This run uses the ASAP7 PDK with modified .lib files. The gates' delay, capacitance and power values were changed, so the results differ from those of the original ASAP7. The other PDK files (.lef, .gds, wire RC) are unchanged.

File: src/rtl/hanoi_solver.sv
// Iterative Tower-of-Hanoi move generator: moves N discs from peg A to peg B,
// offering one legal move per valid/ready handshake.
module hanoi_solver #(
  parameter int N  = 5,
  parameter int CW = 16
) (
  input  logic          clock,
  input  logic          reset_n,
  input  logic          start,
  input  logic          move_ready,
  output logic          move_valid,
  output logic [1:0]    from,
  output logic [1:0]    to,
  output logic          busy,
  output logic          done,
  output logic [CW-1:0] move_count
);

  localparam int TW = 5;
  localparam logic [CW-1:0] LAST = CW'((64'd1 << N) - 64'd1);

  typedef enum logic [1:0] {S_IDLE, S_CALC, S_OFFER, S_DONE} state_t;

  state_t          state, state_nxt;
  logic [N:1][1:0] pos;
  logic [1:0]      d1, nxt1, pa, pb, calc_from, calc_to;
  logic [TW-1:0]   ta, tb, src_top;
  logic            accept;

  // Empty peg reports N+1 so any real disc compares smaller.
  function automatic logic [TW-1:0] top_of(input logic [N:1][1:0] p, input logic [1:0] peg);
    logic [TW-1:0] t;
    t = TW'(N + 1);
    for (int d = N; d >= 1; d--)
      if (p[d] == peg) t = TW'(d);
    return t;
  endfunction

  always_comb begin
    d1 = pos[1];
    if (N % 2 == 1) nxt1 = (d1 == 2'd2) ? 2'd0 : d1 + 2'd1;
    else            nxt1 = (d1 == 2'd0) ? 2'd2 : d1 - 2'd1;
    case (d1)
      2'd0:    begin pa = 2'd1; pb = 2'd2; end
      2'd1:    begin pa = 2'd0; pb = 2'd2; end
      default: begin pa = 2'd0; pb = 2'd1; end
    endcase
    ta = top_of(pos, pa);
    tb = top_of(pos, pb);
    if (move_count[0]) begin
      calc_from = (ta < tb) ? pa : pb;
      calc_to   = (ta < tb) ? pb : pa;
    end else begin
      calc_from = d1;
      calc_to   = nxt1;
    end
    src_top = top_of(pos, from);
    accept  = (state == S_OFFER) && move_ready;
  end

  always_comb begin
    state_nxt = state;
    case (state)
      S_IDLE, S_DONE: if (start) state_nxt = S_CALC;
      S_CALC:         state_nxt = S_OFFER;
      S_OFFER:        if (accept) state_nxt = (move_count + 1'b1 == LAST) ? S_DONE : S_CALC;
      default:        state_nxt = S_IDLE;
    endcase
  end

  always_ff @(posedge clock or negedge reset_n) begin
    if (!reset_n) state <= S_IDLE;
    else          state <= state_nxt;
  end

  always_ff @(posedge clock or negedge reset_n) begin
    if (!reset_n) begin
      pos        <= '0;
      from       <= 2'd0;
      to         <= 2'd0;
      move_count <= '0;
    end else begin
      case (state)
        S_IDLE, S_DONE: if (start) begin
          pos        <= '0;
          move_count <= '0;
        end
        S_CALC: begin
          from <= calc_from;
          to   <= calc_to;
        end
        S_OFFER: if (accept) begin
          for (int d = 1; d <= N; d++)
            if (TW'(d) == src_top) pos[d] <= to;
          move_count <= move_count + 1'b1;
        end
        default: ;
      endcase
    end
  end

  assign move_valid = (state == S_OFFER);
  assign busy       = (state == S_CALC) || (state == S_OFFER);
  assign done       = (state == S_DONE);

endmodule

File: config.mk
export PLATFORM = asap7
export DESIGN_NAME = hanoi_solver
export DESIGN_NICKNAME = d
export VERILOG_FILES = /design/src/rtl/hanoi_solver.sv
export SDC_FILE = /design/constraint.sdc
export NUM_CORES = 1
export LEC_CHECK = 0
export BC_NLDM_LIB_FILES = /design/modified/asap7sc7p5t_AO_RVT_FF_nldm_211120.lib /design/modified/asap7sc7p5t_INVBUF_RVT_FF_nldm_220122.lib /design/modified/asap7sc7p5t_OA_RVT_FF_nldm_211120.lib /design/modified/asap7sc7p5t_SIMPLE_RVT_FF_nldm_211120.lib /design/modified/asap7sc7p5t_SEQ_RVT_FF_nldm_220123.lib
export BUFFER_PORTS_ARGS = -buffer_cell BUFx2_ASAP7_75t_R
export CAP_MARGIN = 10
export CORE_MARGIN = 2
export CORE_UTILIZATION = 45
export CORNER = BC
export CTS_BUF_LIST = BUFx4_ASAP7_75t_R
export DETAILED_ROUTE_END_ITERATION = 12
export PLACE_DENSITY = 0.67
export SYNTH_ARGS = -nofsm -noshare
export SYNTH_HDL_FRONTEND = slang
export SYNTH_SLANG_ARGS = --single-unit
File: constraint.sdc
# times in ps, capacitances in fF
create_clock -name clock -period 343 [get_ports clock]
set_clock_uncertainty 10 [all_clocks]
set_input_delay 0 -clock clock [delete_from_list [all_inputs] [get_ports clock]]
set_output_delay 0 -clock clock [all_outputs]
set_load 2 [all_outputs]
File: asap7_excerpts/config.mk
# Some lines of asap7/config.mk
# The design's config.mk overrides what is set with ?=.
export DONT_USE_CELLS          = *x1p*_ASAP7* *xp*_ASAP7*
export DONT_USE_CELLS          += SDF* ICG*
export PLACE_DENSITY ?= 0.60
export MIN_ROUTING_LAYER       ?= M2
export MIN_CLK_ROUTING_LAYER   ?= M4
export MAX_ROUTING_LAYER       ?= M7
File: asap7_excerpts/tech.lef
# Some lines of asap7/lef/asap7_tech_1x_201209.lef
LAYER M2
  TYPE ROUTING ;
  DIRECTION HORIZONTAL ;
  WIDTH 0.018 ;
  PITCH 0.045 0.036 ;
END M2
LAYER M3
  TYPE ROUTING ;
  DIRECTION VERTICAL ;
  PITCH 0.036 ;
  WIDTH 0.018 ;
END M3
LAYER M4
  TYPE ROUTING ;
  DIRECTION HORIZONTAL ;
  PITCH 0.048 ;
  WIDTH 0.024 ;
END M4
LAYER M5
  TYPE ROUTING ;
  DIRECTION VERTICAL ;
  PITCH 0.048 ;
  WIDTH 0.024 ;
END M5
LAYER M6
  TYPE ROUTING ;
  DIRECTION HORIZONTAL ;
  PITCH 0.064 ;
  WIDTH 0.032 ;
END M6
LAYER M7
  TYPE ROUTING ;
  DIRECTION VERTICAL ;
  PITCH 0.064 ;
  WIDTH 0.032 ;
  TYPE ROUTING ;
  DIRECTION VERTICAL ;
END M7
# Some lines of asap7/lef/asap7sc7p5t_28_R_1x_220121a.lef
SITE asap7sc7p5t
  CLASS CORE ;
  SIZE 0.054 BY 0.270 ;
END asap7sc7p5t
File: asap7_excerpts/setRC.tcl
# Some lines of asap7/setRC.tcl
# kohm/um and fF/um, for estimates until the routed wires are extracted.
set_layer_rc -layer M2 -resistance 4.62311E-02 -capacitance 1.84542E-01
set_layer_rc -layer M3 -resistance 3.63251E-02 -capacitance 1.53955E-01
set_layer_rc -layer M4 -resistance 2.03083E-02 -capacitance 1.89434E-01
set_layer_rc -layer M5 -resistance 1.93005E-02 -capacitance 1.71593E-01
set_layer_rc -layer M6 -resistance 1.18619E-02 -capacitance 1.76146E-01
set_layer_rc -layer M7 -resistance 1.25311E-02 -capacitance 1.47030E-01
set_wire_rc -signal -resistance 3.23151E-02 -capacitance 1.73323E-01
set_wire_rc -clock -resistance 5.13971E-02 -capacitance 1.44549E-01
File: asap7_excerpts/modified/cells.lib
/* modified .lib (not the original values) */
/* Excerpt of the modified library that the flow read. Cells: for some kinds of gate, the type with
   the most instances after synthesis of the first run. Some cells of the worst setup path after
   layout of the first run are included. Delay tables are given for some arcs of that path, cut to
   the rows and columns near its slews and loads. The other tables are samples, cut to their first
   index points. All files have the units and conditions of the first. Other cells, attributes and
   tables are omitted. */
/* /design/modified/asap7sc7p5t_AO_RVT_FF_nldm_211120.lib (modified) */
library (asap7sc7p5t_AO_RVT_FF_nldm_211120) {
  delay_model : table_lookup;
  capacitive_load_unit (1,ff);
  leakage_power_unit : "1pW";
  time_unit : "1ps";
  voltage_unit : "1V";
  input_threshold_pct_fall : 50;
  input_threshold_pct_rise : 50;
  nom_voltage : 0.77;
  output_threshold_pct_fall : 50;
  output_threshold_pct_rise : 50;
  slew_lower_threshold_pct_fall : 10;
  slew_lower_threshold_pct_rise : 10;
  slew_upper_threshold_pct_fall : 90;
  slew_upper_threshold_pct_rise : 90;
  lu_table_template (delay_template_7x7_x1) {
    variable_1 : input_net_transition;
    variable_2 : total_output_net_capacitance;
  }
  power_lut_template (power_template_7x7_x1) {
    variable_1 : input_transition_time;
    variable_2 : total_output_net_capacitance;
  }
  cell (AO21x1_ASAP7_75t_R) {
    area : 0.08748;
    leakage_power () {
      value : 118.922;
    }
    pin (Y) {
      direction : output;
      function : "(A1 * A2) + (B)";
      max_capacitance : 46.08;
      timing () {
        related_pin : "A1";
        timing_sense : positive_unate;
        timing_type : combinational;
        cell_rise (delay_template_7x7_x1) {
          index_1 ("5, 10, 20");
          index_2 ("0.72, 1.44");
          values ( \
            "7.26024, 8.5996", \
            "7.7772, 9.11875", \
            "8.63312, 9.9992" \
          );
        }
      }
      internal_power () {
        related_pin : "B";
        when : "(!A1 * !A2)";
        rise_power (power_template_7x7_x1) {
          index_1 ("5, 10, 20");
          index_2 ("0.72, 1.44, 2.88");
          values ( \
            "0.134528, 0.140857, 0.146345", \
            "0.128069, 0.133276, 0.138957", \
            "0.124286, 0.129007, 0.135006" \
          );
        }
      }
    }
    pin (A1) {
      direction : input;
      capacitance : 0.911412;
    }
    pin (A2) {
      direction : input;
      capacitance : 0.932234;
    }
    pin (B) {
      direction : input;
      capacitance : 0.932661;
    }
  }
}
/* /design/modified/asap7sc7p5t_INVBUF_RVT_FF_nldm_220122.lib (modified) */
library (asap7sc7p5t_INVBUF_RVT_FF_nldm_211120) {
  lu_table_template (delay_template_7x7_x1) {
    variable_1 : input_net_transition;
    variable_2 : total_output_net_capacitance;
  }
  cell (BUFx2_ASAP7_75t_R) {
    area : 0.0729;
    leakage_power () {
      value : 68.7131;
    }
    pin (Y) {
      direction : output;
      function : "A";
      max_capacitance : 92.16;
      timing () {
        related_pin : "A";
        timing_sense : positive_unate;
        timing_type : combinational;
        cell_rise (delay_template_7x7_x1) {
          index_1 ("5, 10");
          index_2 ("1.44, 2.88");
          values ( \
            "9.36809, 11.0564", \
            "10.4938, 12.1778" \
          );
        }
      }
    }
    pin (A) {
      direction : input;
      capacitance : 0.755925;
    }
  }
  cell (INVx1_ASAP7_75t_R) {
    area : 0.04374;
    leakage_power () {
      value : 49.5766;
    }
    pin (Y) {
      direction : output;
      function : "!A";
      max_capacitance : 46.08;
      timing () {
        related_pin : "A";
        timing_sense : negative_unate;
        timing_type : combinational;
        cell_rise (delay_template_7x7_x1) {
          index_1 ("20, 40, 80");
          index_2 ("11.52, 23.04, 46.08");
          values ( \
            "32.9049, 58.4402, 109.698", \
            "38.9986, 64.636, 115.608", \
            "50.7395, 76.4673, 127.403" \
          );
        }
      }
    }
    pin (A) {
      direction : input;
      capacitance : 0.765762;
    }
  }
  cell (INVx2_ASAP7_75t_R) {
    area : 0.05832;
    pin (Y) {
      direction : output;
      function : "!A";
      max_capacitance : 92.16;
      timing () {
        related_pin : "A";
        timing_sense : negative_unate;
        timing_type : combinational;
        cell_rise (delay_template_7x7_x1) {
          index_1 ("40, 80");
          index_2 ("5.76, 11.52");
          values ( \
            "17.9861, 25.7919", \
            "24.1681, 34.7289" \
          );
        }
      }
    }
    pin (A) {
      direction : input;
      capacitance : 1.4789;
    }
  }
}
/* /design/modified/asap7sc7p5t_OA_RVT_FF_nldm_211120.lib (modified) */
library (asap7sc7p5t_OA_RVT_FF_nldm_211120) {
  lu_table_template (delay_template_7x7_x1) {
    variable_1 : input_net_transition;
    variable_2 : total_output_net_capacitance;
  }
  cell (OA21x2_ASAP7_75t_R) {
    area : 0.10206;
    leakage_power () {
      value : 137.336;
    }
    pin (Y) {
      direction : output;
      function : "(A1 * B) + (A2 * B)";
      max_capacitance : 92.16;
      timing () {
        related_pin : "A2";
        timing_sense : positive_unate;
        timing_type : combinational;
        cell_rise (delay_template_7x7_x1) {
          index_1 ("5, 10");
          index_2 ("1.44, 2.88, 5.76");
          values ( \
            "9.43287, 11.0073, 13.7173", \
            "10.2874, 11.8616, 14.5686" \
          );
        }
      }
    }
    pin (A1) {
      direction : input;
      capacitance : 0.8657;
    }
    pin (A2) {
      direction : input;
      capacitance : 0.907886;
    }
    pin (B) {
      direction : input;
      capacitance : 0.890849;
    }
  }
}
/* /design/modified/asap7sc7p5t_SIMPLE_RVT_FF_nldm_211120.lib (modified) */
library (asap7sc7p5t_SIMPLE_RVT_FF_nldm_250407) {
  lu_table_template (delay_template_7x7) {
    variable_1 : input_net_transition;
    variable_2 : total_output_net_capacitance;
  }
  power_lut_template (power_template_7x7) {
    variable_1 : input_transition_time;
    variable_2 : total_output_net_capacitance;
  }
  cell (AND3x1_ASAP7_75t_R) {
    area : 0.08748;
    cell_leakage_power : 85.1166;
    leakage_power () {
      value : 85.1166;
    }
    pin (Y) {
      direction : output;
      function : "(A * B * C)";
      max_capacitance : 46.08;
    }
    pin (A) {
      direction : input;
      capacitance : 0.842785;
    }
    pin (B) {
      direction : input;
      capacitance : 0.790057;
    }
    pin (C) {
      direction : input;
      capacitance : 0.832588;
    }
  }
  cell (AND4x1_ASAP7_75t_R) {
    area : 0.10206;
    pin (Y) {
      direction : output;
      function : "(A * B * C * D)";
      max_capacitance : 46.08;
      timing () {
        related_pin : "D";
        timing_sense : positive_unate;
        timing_type : combinational;
        cell_rise (delay_template_7x7) {
          index_1 ("5, 10, 20");
          index_2 ("0.72, 1.44");
          values ( \
            "15.7247, 17.8323", \
            "16.1604, 18.2661", \
            "16.9197, 19.025" \
          );
        }
      }
    }
    pin (A) {
      direction : input;
      capacitance : 0.848291;
    }
    pin (B) {
      direction : input;
      capacitance : 0.791878;
    }
    pin (C) {
      direction : input;
      capacitance : 0.789623;
    }
    pin (D) {
      direction : input;
      capacitance : 0.812772;
    }
  }
  cell (AND5x1_ASAP7_75t_R) {
    area : 0.11664;
    pin (Y) {
      direction : output;
      function : "(A * B * C * D * E)";
      max_capacitance : 368.64;
      timing () {
        related_pin : "E";
        timing_sense : positive_unate;
        timing_type : combinational;
        cell_rise (delay_template_7x7) {
          index_1 ("5, 10, 20, 40, 80, 160");
          index_2 ("5.76, 11.52, 23.04");
          values ( \
            "31.5782, 43.1948, 65.44", \
            "32.045, 43.6604, 65.911", \
            "32.7838, 44.3987, 66.653", \
            "33.8786, 45.5331, 67.7869", \
            "35.2869, 47.0739, 69.3819", \
            "37.1246, 48.945, 71.3622" \
          );
        }
      }
    }
    pin (A) {
      direction : input;
      capacitance : 0.729857;
    }
    pin (B) {
      direction : input;
      capacitance : 0.67214;
    }
    pin (C) {
      direction : input;
      capacitance : 0.670318;
    }
    pin (D) {
      direction : input;
      capacitance : 0.669902;
    }
    pin (E) {
      direction : input;
      capacitance : 0.722922;
    }
  }
  cell (NAND2x1_ASAP7_75t_R) {
    area : 0.08748;
    cell_leakage_power : 81.0553;
    leakage_power () {
      value : 81.0553;
    }
    pin (Y) {
      direction : output;
      function : "(!A) + (!B)";
      max_capacitance : 46.08;
      timing () {
        related_pin : "A";
        timing_sense : negative_unate;
        timing_type : combinational;
        cell_fall (delay_template_7x7) {
          index_1 ("20, 40");
          index_2 ("2.88, 5.76");
          values ( \
            "11.6521, 17.1121", \
            "13.9341, 20.1668" \
          );
        }
      }
    }
    pin (A) {
      direction : input;
      capacitance : 1.08977;
    }
    pin (B) {
      direction : input;
      capacitance : 1.09136;
    }
  }
  cell (NOR2x1_ASAP7_75t_R) {
    area : 0.08748;
    cell_leakage_power : 33.4872;
    leakage_power () {
      value : 33.4872;
    }
    pin (Y) {
      direction : output;
      function : "(!A * !B)";
      max_capacitance : 46.08;
      timing () {
        related_pin : "A";
        timing_sense : negative_unate;
        timing_type : combinational;
        cell_rise (delay_template_7x7) {
          index_1 ("5, 10, 20");
          index_2 ("0.72, 1.44, 2.88");
          values ( \
            "4.59917, 5.87965, 8.38411", \
            "5.42528, 6.74663, 9.26362", \
            "6.48957, 8.06499, 10.8618" \
          );
        }
      }
    }
    pin (A) {
      direction : input;
      capacitance : 1.50343;
    }
    pin (B) {
      direction : input;
      capacitance : 1.52378;
    }
  }
  cell (OR3x1_ASAP7_75t_R) {
    area : 0.08748;
    cell_leakage_power : 88.0961;
    leakage_power () {
      value : 88.0961;
    }
    pin (Y) {
      direction : output;
      function : "(A) + (B) + (C)";
      max_capacitance : 46.08;
      timing () {
        related_pin : "A";
        timing_sense : positive_unate;
        timing_type : combinational;
        cell_rise (delay_template_7x7) {
          index_1 ("5, 10, 20");
          index_2 ("0.72, 1.44");
          values ( \
            "5.79161, 6.99834", \
            "6.60748, 7.81573", \
            "7.72189, 8.94754" \
          );
        }
      }
    }
    pin (A) {
      direction : input;
      capacitance : 0.679843;
    }
    pin (B) {
      direction : input;
      capacitance : 0.637714;
    }
    pin (C) {
      direction : input;
      capacitance : 0.672119;
    }
  }
  cell (TIEHIx1_ASAP7_75t_R) {
    area : 0.04374;
    cell_leakage_power : 0.631338;
    leakage_power () {
      value : 0.631338;
    }
    pin (H) {
      direction : output;
      function : "1";
    }
  }
  cell (XNOR2x2_ASAP7_75t_R) {
    area : 0.16038;
    cell_leakage_power : 175.976;
    leakage_power () {
      value : 175.976;
    }
    pin (Y) {
      direction : output;
      function : "(A * B) + (!A * !B)";
      max_capacitance : 92.16;
      timing () {
        related_pin : "A";
        timing_sense : non_unate;
        timing_type : combinational;
        cell_rise (delay_template_7x7) {
          index_1 ("5, 10");
          index_2 ("1.44, 2.88, 5.76");
          values ( \
            "11.1971, 12.4215, 14.6197", \
            "11.821, 13.0483, 15.2443" \
          );
        }
      }
      internal_power () {
        related_pin : "B";
        rise_power (power_template_7x7) {
          index_1 ("5, 10, 20");
          index_2 ("1.44, 2.88");
          values ( \
            "1.38376, 1.4056", \
            "1.37054, 1.39107", \
            "1.36253, 1.38347" \
          );
        }
      }
    }
    pin (A) {
      direction : input;
      capacitance : 1.16882;
    }
    pin (B) {
      direction : input;
      capacitance : 1.09549;
    }
  }
}
/* /design/modified/asap7sc7p5t_SEQ_RVT_FF_nldm_220123.lib (modified) */
library (asap7sc7p5t_SEQ_RVT_FF_nldm_220123) {
  lu_table_template (delay_template_7x7) {
    variable_1 : input_net_transition;
    variable_2 : total_output_net_capacitance;
  }
  power_lut_template (passive_power_template_7x1) {
    variable_1 : input_transition_time;
  }
  cell (DFFASRHQNx1_ASAP7_75t_R) {
    area : 0.37908;
    leakage_power () {
      value : 148.723;
    }
    pin (QN) {
      direction : output;
      function : "IQN";
      max_capacitance : 46.08;
      timing () {
        related_pin : "CLK";
        timing_sense : non_unate;
        timing_type : rising_edge;
        cell_fall (delay_template_7x7) {
          index_1 ("10, 20");
          index_2 ("5.76, 11.52, 23.04");
          values ( \
            "49.2362, 62.4411, 85.9936", \
            "51.6205, 64.8231, 88.3711" \
          );
        }
      }
    }
    pin (CLK) {
      direction : input;
      capacitance : 0.608814;
      internal_power () {
        when : "(!D * !RESETN * !SETN * !QN)";
        rise_power (passive_power_template_7x1) {
          index_1 ("5, 10, 20");
          values ( \
            "0.424815, 0.418668, 0.412714" \
          );
        }
      }
    }
    pin (D) {
      direction : input;
      capacitance : 0.754349;
    }
    pin (RESETN) {
      direction : input;
      capacitance : 0.97152;
    }
    pin (SETN) {
      direction : input;
      capacitance : 1.409;
    }
    ff (IQN,IQNN) {
      clear : "!SETN";
      clocked_on : "CLK";
      next_state : "!D";
      preset : "!RESETN";
    }
  }
}
The following results are with the modified .lib, not the original.
# The excerpt's cells in the synthesized netlist of the first run
# synth_cell_usage
cell	count	area_um2
INVx1	34	1.487
DFFASRHQNx1	32	12.131
AO21x1	18	1.575
AND3x1	17	1.487
OA21x2	15	1.531
NAND2x1	15	1.312
XNOR2x2	14	2.245
NOR2x1	9	0.787
OR3x1	8	0.700
BUFx2	7	0.510
AND5x1	2	0.233
AND4x1	2	0.204
INVx2	1	0.058
TIEHIx1	1	0.044
types not in the excerpt (18)	68	8.077
all cells	243	32.382

# Slew, load and delay along the final worst setup path of the first run
# Loads are pin plus wire capacitance. Wire resistance can move a delay away from a plain table lookup.
# layout_path_start
kind	register -> register
launch_clock_arrival_ps	30.7
# layout_path_arcs
cell	pins	edge_in_out	input_wire_delay_ps	input_transition_ps	fanout	load_cap_fF	arc_delay_ps
DFFASRHQNx1	CLK -> QN	rise -> fall	0.0	13.7	7	7.82	54.4
INVx2	A -> Y	fall -> rise	0.5	44.8	6	6.27	19.3
NAND2x1	A -> Y	rise -> fall	0.3	24.7	3	3.84	13.9
INVx1	A -> Y	fall -> rise	0.3	26.7	14	13.18	37.5
AND5x1	E -> Y	rise -> rise	2.1	72.9	1	0.81	24.9
AND5x1	E -> Y	rise -> rise	0.0	9.8	1	1.09	22.6
AND4x1	D -> Y	rise -> rise	0.2	10.8	1	0.97	16.9
OA21x2	A2 -> Y	rise -> rise	0.1	8.6	1	0.80	9.3
# layout_capture
t_arrival_ps	233.1
t_required_ps	353.9
slack_ps	120.8

The following results are with the modified .lib, not the original.
==> results of run 1 <==
Yosys cell counts:
cell type and count:
AND2x2 9, AND3x1 17, AND4x1 2, AND5x1 2, AO21x1 18, AO221x1 2, AO22x1 2, AO31x2 1
AO32x1 14, AOI22x1 1, BUFx2 7, BUFx3 1, BUFx6f 2, DFFASRHQNx1 32, INVx1 34, INVx2 1
NAND2x1 15, NOR2x1 9, OA211x2 4, OA21x2 15, OA22x2 2, OAI21x1 8, OAI22x1 2, OR2x2 6
OR3x1 8, OR3x2 1, OR4x1 4, OR5x1 3, TIEHIx1 1, XNOR2x1 1, XNOR2x2 14, XOR2x2 5
what timing repair did:
action / in CTS / in global routing
hold endpoints to repair: 49 / 0
gates resized for setup: 0 / 0
hold buffers: 14 / 0
path summary, 6_finish.rpt:
kind                                startpoint              to  slack [ps]  cells after the start
max in group asynchronous              reset_n   move_count[8]         296                      5
min in group clock                       start        state[0]           8                      7
worst min register to register  move_count[15]  move_count[15]          28                      1
worst max register to register        state[1]        state[1]         121                      7
worst max-delay path                  state[1]        state[1]         121                      7
worst min-delay path                   reset_n          pos[7]           6                      5
stage by stage:
stage               power [mW]  util (%)  std cells  worst slack (ps)  hold WS, ps
floorplan               0.9276         -        274             152.0       -24.37
global placement        0.9912     53.48        350             124.5        6.910
detailed placement      0.9972     53.48        350             122.3        6.878
CTS                      1.101     56.07        372             121.4        7.154
global route             1.138     56.07        372             113.2        9.253
finish                   1.099     56.07        372             120.8        6.287
area by class of cell:
cell class / count / area, µm²
Fill cell: 406 / 29.98
Multi-Input combinational cell: 165 / 17.77
Sequential cell: 32 / 12.13
Timing Repair Buffer: 40 / 2.916
Tap cell: 60 / 1.750
Inverter: 35 / 1.545
Tie cell: 32 / 1.400
Clock buffer: 6 / 0.6124
Clock inverter: 2 / 0.1312
cell families (layout without fill, tap and decap cells):
group,Yosys count,in the layout
flops,32,32
xor+xnor,20,20
simple gates,76,76
buf+inv,45,83
compound gates,69,69
other cells,1,32
worst max-delay path, delay by kind of cell, from the launching register on:
| family | cells | cell delay (ps) |
|---|---|---|
| buf+inv | 2 | 57 |
| simple gates | 4 | 78 |
| compound gates | 1 | 9 |
| flops | 1 | 54 |
registers in the layout, indices dropped and copies added, names as in the netlist:
signal / flops
state: 2
to: 2
from: 2
d1: 2
pos: 8
move_count: 16
per-layer routing:
layer	routed length (µm)	global-route usage, %
M5	26	1.680
M6	0	0
M3	329	10.97
M7	0	0
M2	263	11.97
M4	70	2.473
power by group through the flow:
stage          logic (mW)  clock network (mW)  registers [mW]
2_1_floorplan       0.645                   0           0.283
3_3_place_gp        0.670                   0           0.321
3_5_place_dp        0.676                   0           0.322
4_1_cts             0.680               0.103           0.318
5_1_grt             0.707               0.107           0.324
6_report            0.678               0.102           0.319
==> flow_summary.toml, run 1 <==
[timing]
finalSetupTns_ps = 0
rsz0062_at_grt = "no"
relSlewSlack_pct = 70.25
setup_viol = 0
timing.fmax_mhz = 4501
period_share_pct = 64.78
tightest_slew_ps = 95.19
hold_viol = 0
slew_violations = 0
fin_crit_ps = 222.2

[run_status]
status = "finished clean"

[route]
drt_iter0_markers = 80
routed_wl_um = 689
drt_first_pass_iters = 3
drc = 0
vias = 2495
wl_per_cell_um = 1.852
via_per_inst = 6.707
postRouteAntennaNets = 0

[clock_network]
htree_levels = 2
clk_pin_slew_ps = 14
cts.sink_count = 32
clock_latency_ps = 31
cts_setup_buffers = 0
cts_buffer_depth = 2
cts_tree = "done"
cts_made_buffers = 5
cts_root_buf = "BUFx4"

[power]
power.switching_mw = 0.5043
p_seq_share_pct = 29.0
internal_power_mw = 0.5948
powerDensity_nw_per_um2 = 28730
p_sw_share_pct = 45.88
pwr-share-clk_pct = 9.3
vdd_drop_max_mv = 5.430
power.leakage_nw = 21.67
combPwrFrac_pct = 61.7

[worst_setup_path]
cp_max_fo = 14
cpMostUsedCell = "AND5x1"
critPathKind = "reg -> reg"
end_kind = "flip-flop"
cp.required_ps = 354
cpMaxStageDelayCell = "DFFASRHQNx1"
max_stage_delay_ps = 54
crit_path_start_kind = "flip-flop"
arrival_ps = 233
crit_chain = "INVx2 > NAND2x1 > INVx1 > AND5x1 > AND5x1 > AND4x1 > OA21x2"

[logic_synthesis]
synth_warnings = 1
synth_comb_area_leader = "compound AO/OA/AOI/OAI gates"
syn-instance-count = 243
synthDominantCellAreaShare_pct = 37.46
synthSimpleGateAreaFrac_pct = 21.30
syn-cell-area_um2 = 32.38
synth_adder_area_share_pct = 0
ys_ff_latch = 32
synthXorXnorAreaFrac_pct = 9.950
yosys-top-cells-area = "DFFASRHQNx1, XNOR2x2, AO32x1, AO21x1, OA21x2"
yosys.area.top_type = "DFFASRHQNx1"
syn_area_per_cell_um2 = 0.1333
synth-compound-area-share_pct = 23.64
yosysUniqueCellTypes = 32
synth-seq-area-share_pct = 37.46

[placement]
dpl_cell_area_um2 = 36.49
place_congestion = 0.5651
hpwl_um = 507.6
io_buffers = 26

[run]
max-cap-violations = 0

[cells_and_area]
final_cell_mix = "BUFx2, INVx1, DFFASRHQNx1, TIEHIx1, AO21x1"
layout.nets = 315
layout_commonest_cell = "BUFx2"
design_area_um2 = 38.26
layout-drive-gt1-share_pct = 33.97
num_antenna_cells = 0
area_growth_pct = 18.15

[die]
row_count = 30
die-area_um2 = 155.8
die_x_um = 12.48
core_area_um2 = 68.23
pin_count = 27
die_y_um = 12.48
start_util_pct = 47.46

[global_route]
grt_pass1_vias = 2286
grt_overflow = 0
grt_max_degree = 33
grt_usage_pct = 5.558
grt_pass1_wl_um = 1119

[min_path]
hp-class = "in -> async"
(Power assumes the default switching activity.)
==> inputs of run 2 (changes only) <==
Settings changed: ABC_AREA from default to 1, PLACE_DENSITY 0.67 to 0.66.
Clock period 343 ps to 220 ps, I/O delays scaled along.
The following results are with the modified .lib, not the original.
==> flow_summary.toml, run 2 <==
[timing]
slew_violations = 0
relSlewSlack_pct = 71.48
hold_viol = 0
period_share_pct = 87.89
hold_ws_ps = 3.598
layout_setup_ws_ps = 26.65
finalSetupTns_ps = 0
tightest_slew_ps = 91.28
fin_crit_ps = 193.4
timing.fmax_mhz = 5172
setup_viol = 0
rsz0062_at_grt = "no"

[logic_synthesis]
yosys.area.top_type = "DFFASRHQNx1"
yosys-top-cells-area = "DFFASRHQNx1, XOR2x2, NOR2x1, AO21x1, INVx1"
ys.flop_type = "DFFASRHQNx1"
synth_warnings = 1
yosysUniqueCellTypes = 30
yosys-top-cells-count = "INVx1, NOR2x1, DFFASRHQNx1, AO21x1, XOR2x2"
synth_adder_area_share_pct = 0
synthDominantCellAreaShare_pct = 35.96
synth_comb_area_leader = "simple AND/OR/NAND/NOR gates"
async_reset_ff_share_pct = 100.0
syn_area_per_cell_um2 = 0.1293
synth-compound-area-share_pct = 20.10
synth-seq-area-share_pct = 35.96
yosysMostFrequentCell = "INVx1"
syn-instance-count = 261
synthSimpleGateAreaFrac_pct = 25.15
syn-cell-area_um2 = 33.74
ys_ff_latch = 32
synthXorXnorAreaFrac_pct = 9.983

[clock_network]
clk_pin_slew_ps = 13
cts_root_buf = "BUFx4"
cts_buffer_depth = 2
cts_setup_buffers = 0
cts_tree = "done"
htree_levels = 2
clock_latency_ps = 31
cts.sink_count = 32
cts_made_buffers = 5

[route]
wl_per_cell_um = 1.669
drt_iter0_markers = 64
dr_wl_m3_um = 325
postRouteAntennaNets = 0
routed_wl_um = 661
m4_length_um = 46
vias = 2444
drt_first_pass_iters = 3
via_per_inst = 6.172
drc = 0
wirelength_m2_um = 274

[global_route]
grt_pass1_wl_um = 1081
grt_overflow = 0
grt_pass1_vias = 2250
grt_usage_pct = 5.088
grt_max_degree = 33

[run]
max-cap-violations = 0

[power]
p_total_mw = 1.605
power.leakage_nw = 22.97
vdd_drop_max_mv = 9.316
powerDensity_nw_per_um2 = 40190

[worst_setup_path]
end_kind = "flip-flop"
cp.required_ps = 229
crit_path_start_kind = "flip-flop"
cp_max_fo = 19
startpoint = "state[1]"
r2r_start = "state[1]"
critPathKind = "reg -> reg"
rr_worst_depth = 9
arrival_ps = 203

[cells_and_area]
layout-drive-gt1-share_pct = 29.94
top_register = "move_count"
final_cell_mix = "INVx1, BUFx2, NOR2x1, DFFASRHQNx1, TIEHIx1"
multi_input_area_um2 = 18.63
top_regs = "move_count: 16 flops, pos: 8 flops"
regArea_um2 = 12.13
layout_commonest_cell = "INVx1"
fin_cells = 396
layout.nets = 337
area_growth_pct = 18.37
largest_reg_flops = 16
fill_cells = 406
num_antenna_cells = 0

[placement]
dp_cells = 377
io_buffers = 26
place_congestion = 0.5817
place_ws_ps = 32.50
hpwl_um = 512.1

[die]
die_y_um = 12.66
row_count = 31
start_util_pct = 46.95
die_x_um = 12.66
pin_count = 27
die-area_um2 = 160.2
core_area_um2 = 71.86

[run_status]
status = "finished clean"

[min_path]
min_from = "start"
hold_depth = 6
hp-class = "in -> reg"
==> run 2: changes by cell type in the layout (fill, tap and decap cells not counted), moves of 9 or more <==
cell,change
AO32x1,-11
AND3x1,-9
XOR2x2,+16
OA21x2,-11
AO22x1,+9
XNOR2x2,-14
NOR2x1,+27
AOI21x1,+10
==> run 2: routing by layer <==
layer | GRT usage [%] | share of wire, % | vias to the layer above
M1 | - | - | 959
M2 | 11.40 | 41 | 1374
M3 | 10.23 | 49 | 89
M4 | 1.708 | 7.0 | 22
M5 | 1.325 | 2.1 | 0
M6 | 0 | 0 | 0
M7 | 0 | 0 | -
==> run 2: critical path, cell delays in order, from the launching register on <==
cell and delay, ps:
DFFASRHQNx1 46, INVx4 14, NAND2x1 18, NAND2x2 13, OR2x2 10, AND3x4 19
INVx6 11, AO21x2 16, NAND2x1 8, OA21x2 10
==> run 2: what timing repair did <==
| action | 4_1_cts | 5_1_grt |
|---|---|---|
| hold buffers | 11 | 0 |
| resized for setup | 0 | 0 |
| endpoints found under the hold margin | 51 | 0 |
==> run 2: cells by family after synthesis <==
logic type / count (synthesis)
simple gates: 92
compound gates: 63
buf+inv: 52
flops: 32
xor+xnor: 21
other cells: 1
==> run 2: worst paths after layout <==
check | end | slack (ps)
max in group asynchronous | move_count[15] | 174
worst min register to register | to[0] | 31
min in group asynchronous | move_count[4] | 5
worst max-delay path | pos[8] | 27
worst max register to register | pos[8] | 27
worst min-delay path | state[1] | 4
==> run 2: through the flow <==
step | area [µm²] | util (%)
floorplan | 35.09 | -
global placement | 38.36 | 53.38
detailed placement | 38.36 | 53.38
CTS | 39.93 | 55.57
global route | 39.93 | 55.57
finish | 39.93 | 55.57
==> run 2: area by class of cell <==
type	count	area share, %
multi-input cells	176	46.66
flip-flops and latches	32	30.38
repair buffers	41	7.631
inverters	45	5.367
well taps	62	4.527
tie cells	32	3.505
clock buffers	7	1.789
clock inverters	1	0.1460
==> run 2: report_power, final <==
part           leakage, nW  total (mW)  switching, mW  internal (mW)
Clock                0.470       0.162         0.0876         0.0739
Combinational         19.9        1.04          0.613          0.427
Sequential            2.62       0.404         0.0954          0.308
==> inputs of run 3 (changes only) <==
Settings changed: SETUP_SLACK_MARGIN from default to 50.0.
The following results are with the modified .lib, not the original.
==> flow_summary.toml, run 3 (same netlist as run 2, synthesis figures left out) <==
[run_status]
status = "finished clean"

[worst_setup_path]
max_stage_delay_ps = 46
cp.required_ps = 229
arrival_ps = 182
reg2reg_to = "pos[8]"
cpMaxStageDelayCell = "DFFASRHQNx1"
rr_worst_depth = 10
crit_chain = "INVx4 > NOR2x2 > INVx5 > NAND2x2 > OR2x2 > AND3x4 > INVx8 > AO21x2 > NAND2x1 > OA21x2"
crit_path_start_kind = "flip-flop"
r2r_start = "state[1]"
critPathKind = "reg -> reg"
r2r_slack_ps = 48
cp_num_buf_inv = 3
end_kind = "flip-flop"
path_delay_family = "simple AND/OR/NAND/NOR gates"
cp_max_fo = 6

[power]
powerDensity_nw_per_um2 = 41380
power.leakage_nw = 24.08
vdd_drop_max_mv = 10.63

[die]
pin_count = 27
die-area_um2 = 160.2
start_util_pct = 46.95
die_x_um = 12.66
core_area_um2 = 71.86
die_y_um = 12.66
row_count = 31

[run]
max-cap-violations = 0

[clock_network]
clk_pin_slew_ps = 12
cts_buffer_depth = 2
cts_tree = "done"
cts_root_buf = "BUFx4"
clock_latency_ps = 31
htree_levels = 2
cts_made_buffers = 5
cts.sink_count = 32

[cells_and_area]
top_register = "move_count"
layout.nets = 350
top_regs = "move_count: 16 flops, pos: 8 flops"
layout-drive-gt1-share_pct = 33.14
regArea_um2 = 12.13
layout_commonest_cell = "INVx1"
fill_cells = 411
largest_reg_flops = 16
num_antenna_cells = 0
area_growth_pct = 22.39
multi_input_area_um2 = 18.75
final_cell_mix = "INVx1, NOR2x1, BUFx2, DFFASRHQNx1, TIEHIx1"

[timing]
relSlewSlack_pct = 71.84
rsz0062_at_grt = "yes"
slew_violations = 0
setup_viol = 0
timing.fmax_mhz = 5806
period_share_pct = 78.29
tightest_slew_ps = 90.13
finalSetupTns_ps = 0
hold_ws_ps = 4.974
hold_viol = 0
fin_crit_ps = 172.2

[global_route]
top_usage_layer = "M2"
use_m2_pct = 12.29
grt_overflow = 0
grt_use_m3_pct = 9.766
grt_usage_pct = 5.173
gr-usage-m4_pct = 1.927
grt_pass1_vias = 2226
grt_max_degree = 33
grt_pass1_wl_um = 1094

[route]
drt_first_pass_iters = 2
drt_iter0_markers = 40
routed_wl_um = 683
vias = 2523
via_per_inst = 6.169
postRouteAntennaNets = 0
wl_per_cell_um = 1.670
drc = 0

[placement]
hpwl_um = 507.1
place_congestion = 0.5541
io_buffers = 26

[min_path]
hold_end = "state[1]"
hp-class = "in -> reg"
hold_depth = 7
min_from = "move_ready"
run 3: timing repair:
item / in CTS / in global routing
hold buffers: 10 / 0
endpoints found under the setup margin: 13 / 20
pin swaps: 2 / 2
setup buffers: 8 / 7
hold endpoints to repair: 49 / 0
resized for setup: 0 / 1
gates cloned: 0 / 0
run 3: layout make-up:
| class | count | share of cell area (%) |
|---|---|---|
| Multi-Input combinational cell | 176 | 45.41 |
| Sequential cell | 32 | 29.38 |
| Timing Repair Buffer | 54 | 10.31 |
| Inverter | 45 | 5.261 |
| Tap cell | 62 | 4.379 |
| Tie cell | 32 | 3.390 |
| Clock buffer | 7 | 1.730 |
| Clock inverter | 1 | 0.1412 |
run 3: layer usage:
layer | vias to the layer above | part of all wire [%] | wire [µm]
M5 | 0 | 1.9 | 13
M4 | 19 | 8.1 | 55
M6 | 0 | 0 | 0
M7 | - | 0 | 0
M3 | 114 | 46 | 317
M1 | 985 | - | -
M2 | 1405 | 43 | 296
run 3: tightest hold or removal path: stages:
cell	delay, ps
BUFx2	8
BUFx2	9
OR2x2	10
AND2x2	9
BUFx2	11
NOR2x1	5
AOI21x1	3
run 3: worst max path at each step:
stage,depth (start not counted),startpoint,to
after floorplan,11,state[1],pos[8]
after global placement,9,state[0],pos[8]
after detailed placement,9,state[0],pos[8]
after CTS,10,state[1],pos[8]
after global routing,10,state[1],pos[8]
final,10,state[1],pos[8]
run 3: report_power, final:
group / internal (mW) / total [mW] / switching [mW]
Sequential: 0.308 / 0.385 / 0.0770
Combinational: 0.497 / 1.16 / 0.666
Clock: 0.0739 / 0.160 / 0.0864
Total: 0.879 / 1.71 / 0.829
run 3: stage by stage:
stage	setup WS [ps]	instances	utilization, %	power [mW]	area (µm²)
2_1_floorplan	39.86	292	-	1.359	35.18
5_1_grt	43.29	409	57.46	1.772	41.29
3_3_place_gp	34.01	376	53.38	1.427	38.36
6_report	47.77	409	57.46	1.708	41.29
3_5_place_dp	31.75	376	53.38	1.433	38.36
4_1_cts	48.86	402	56.52	1.667	40.62
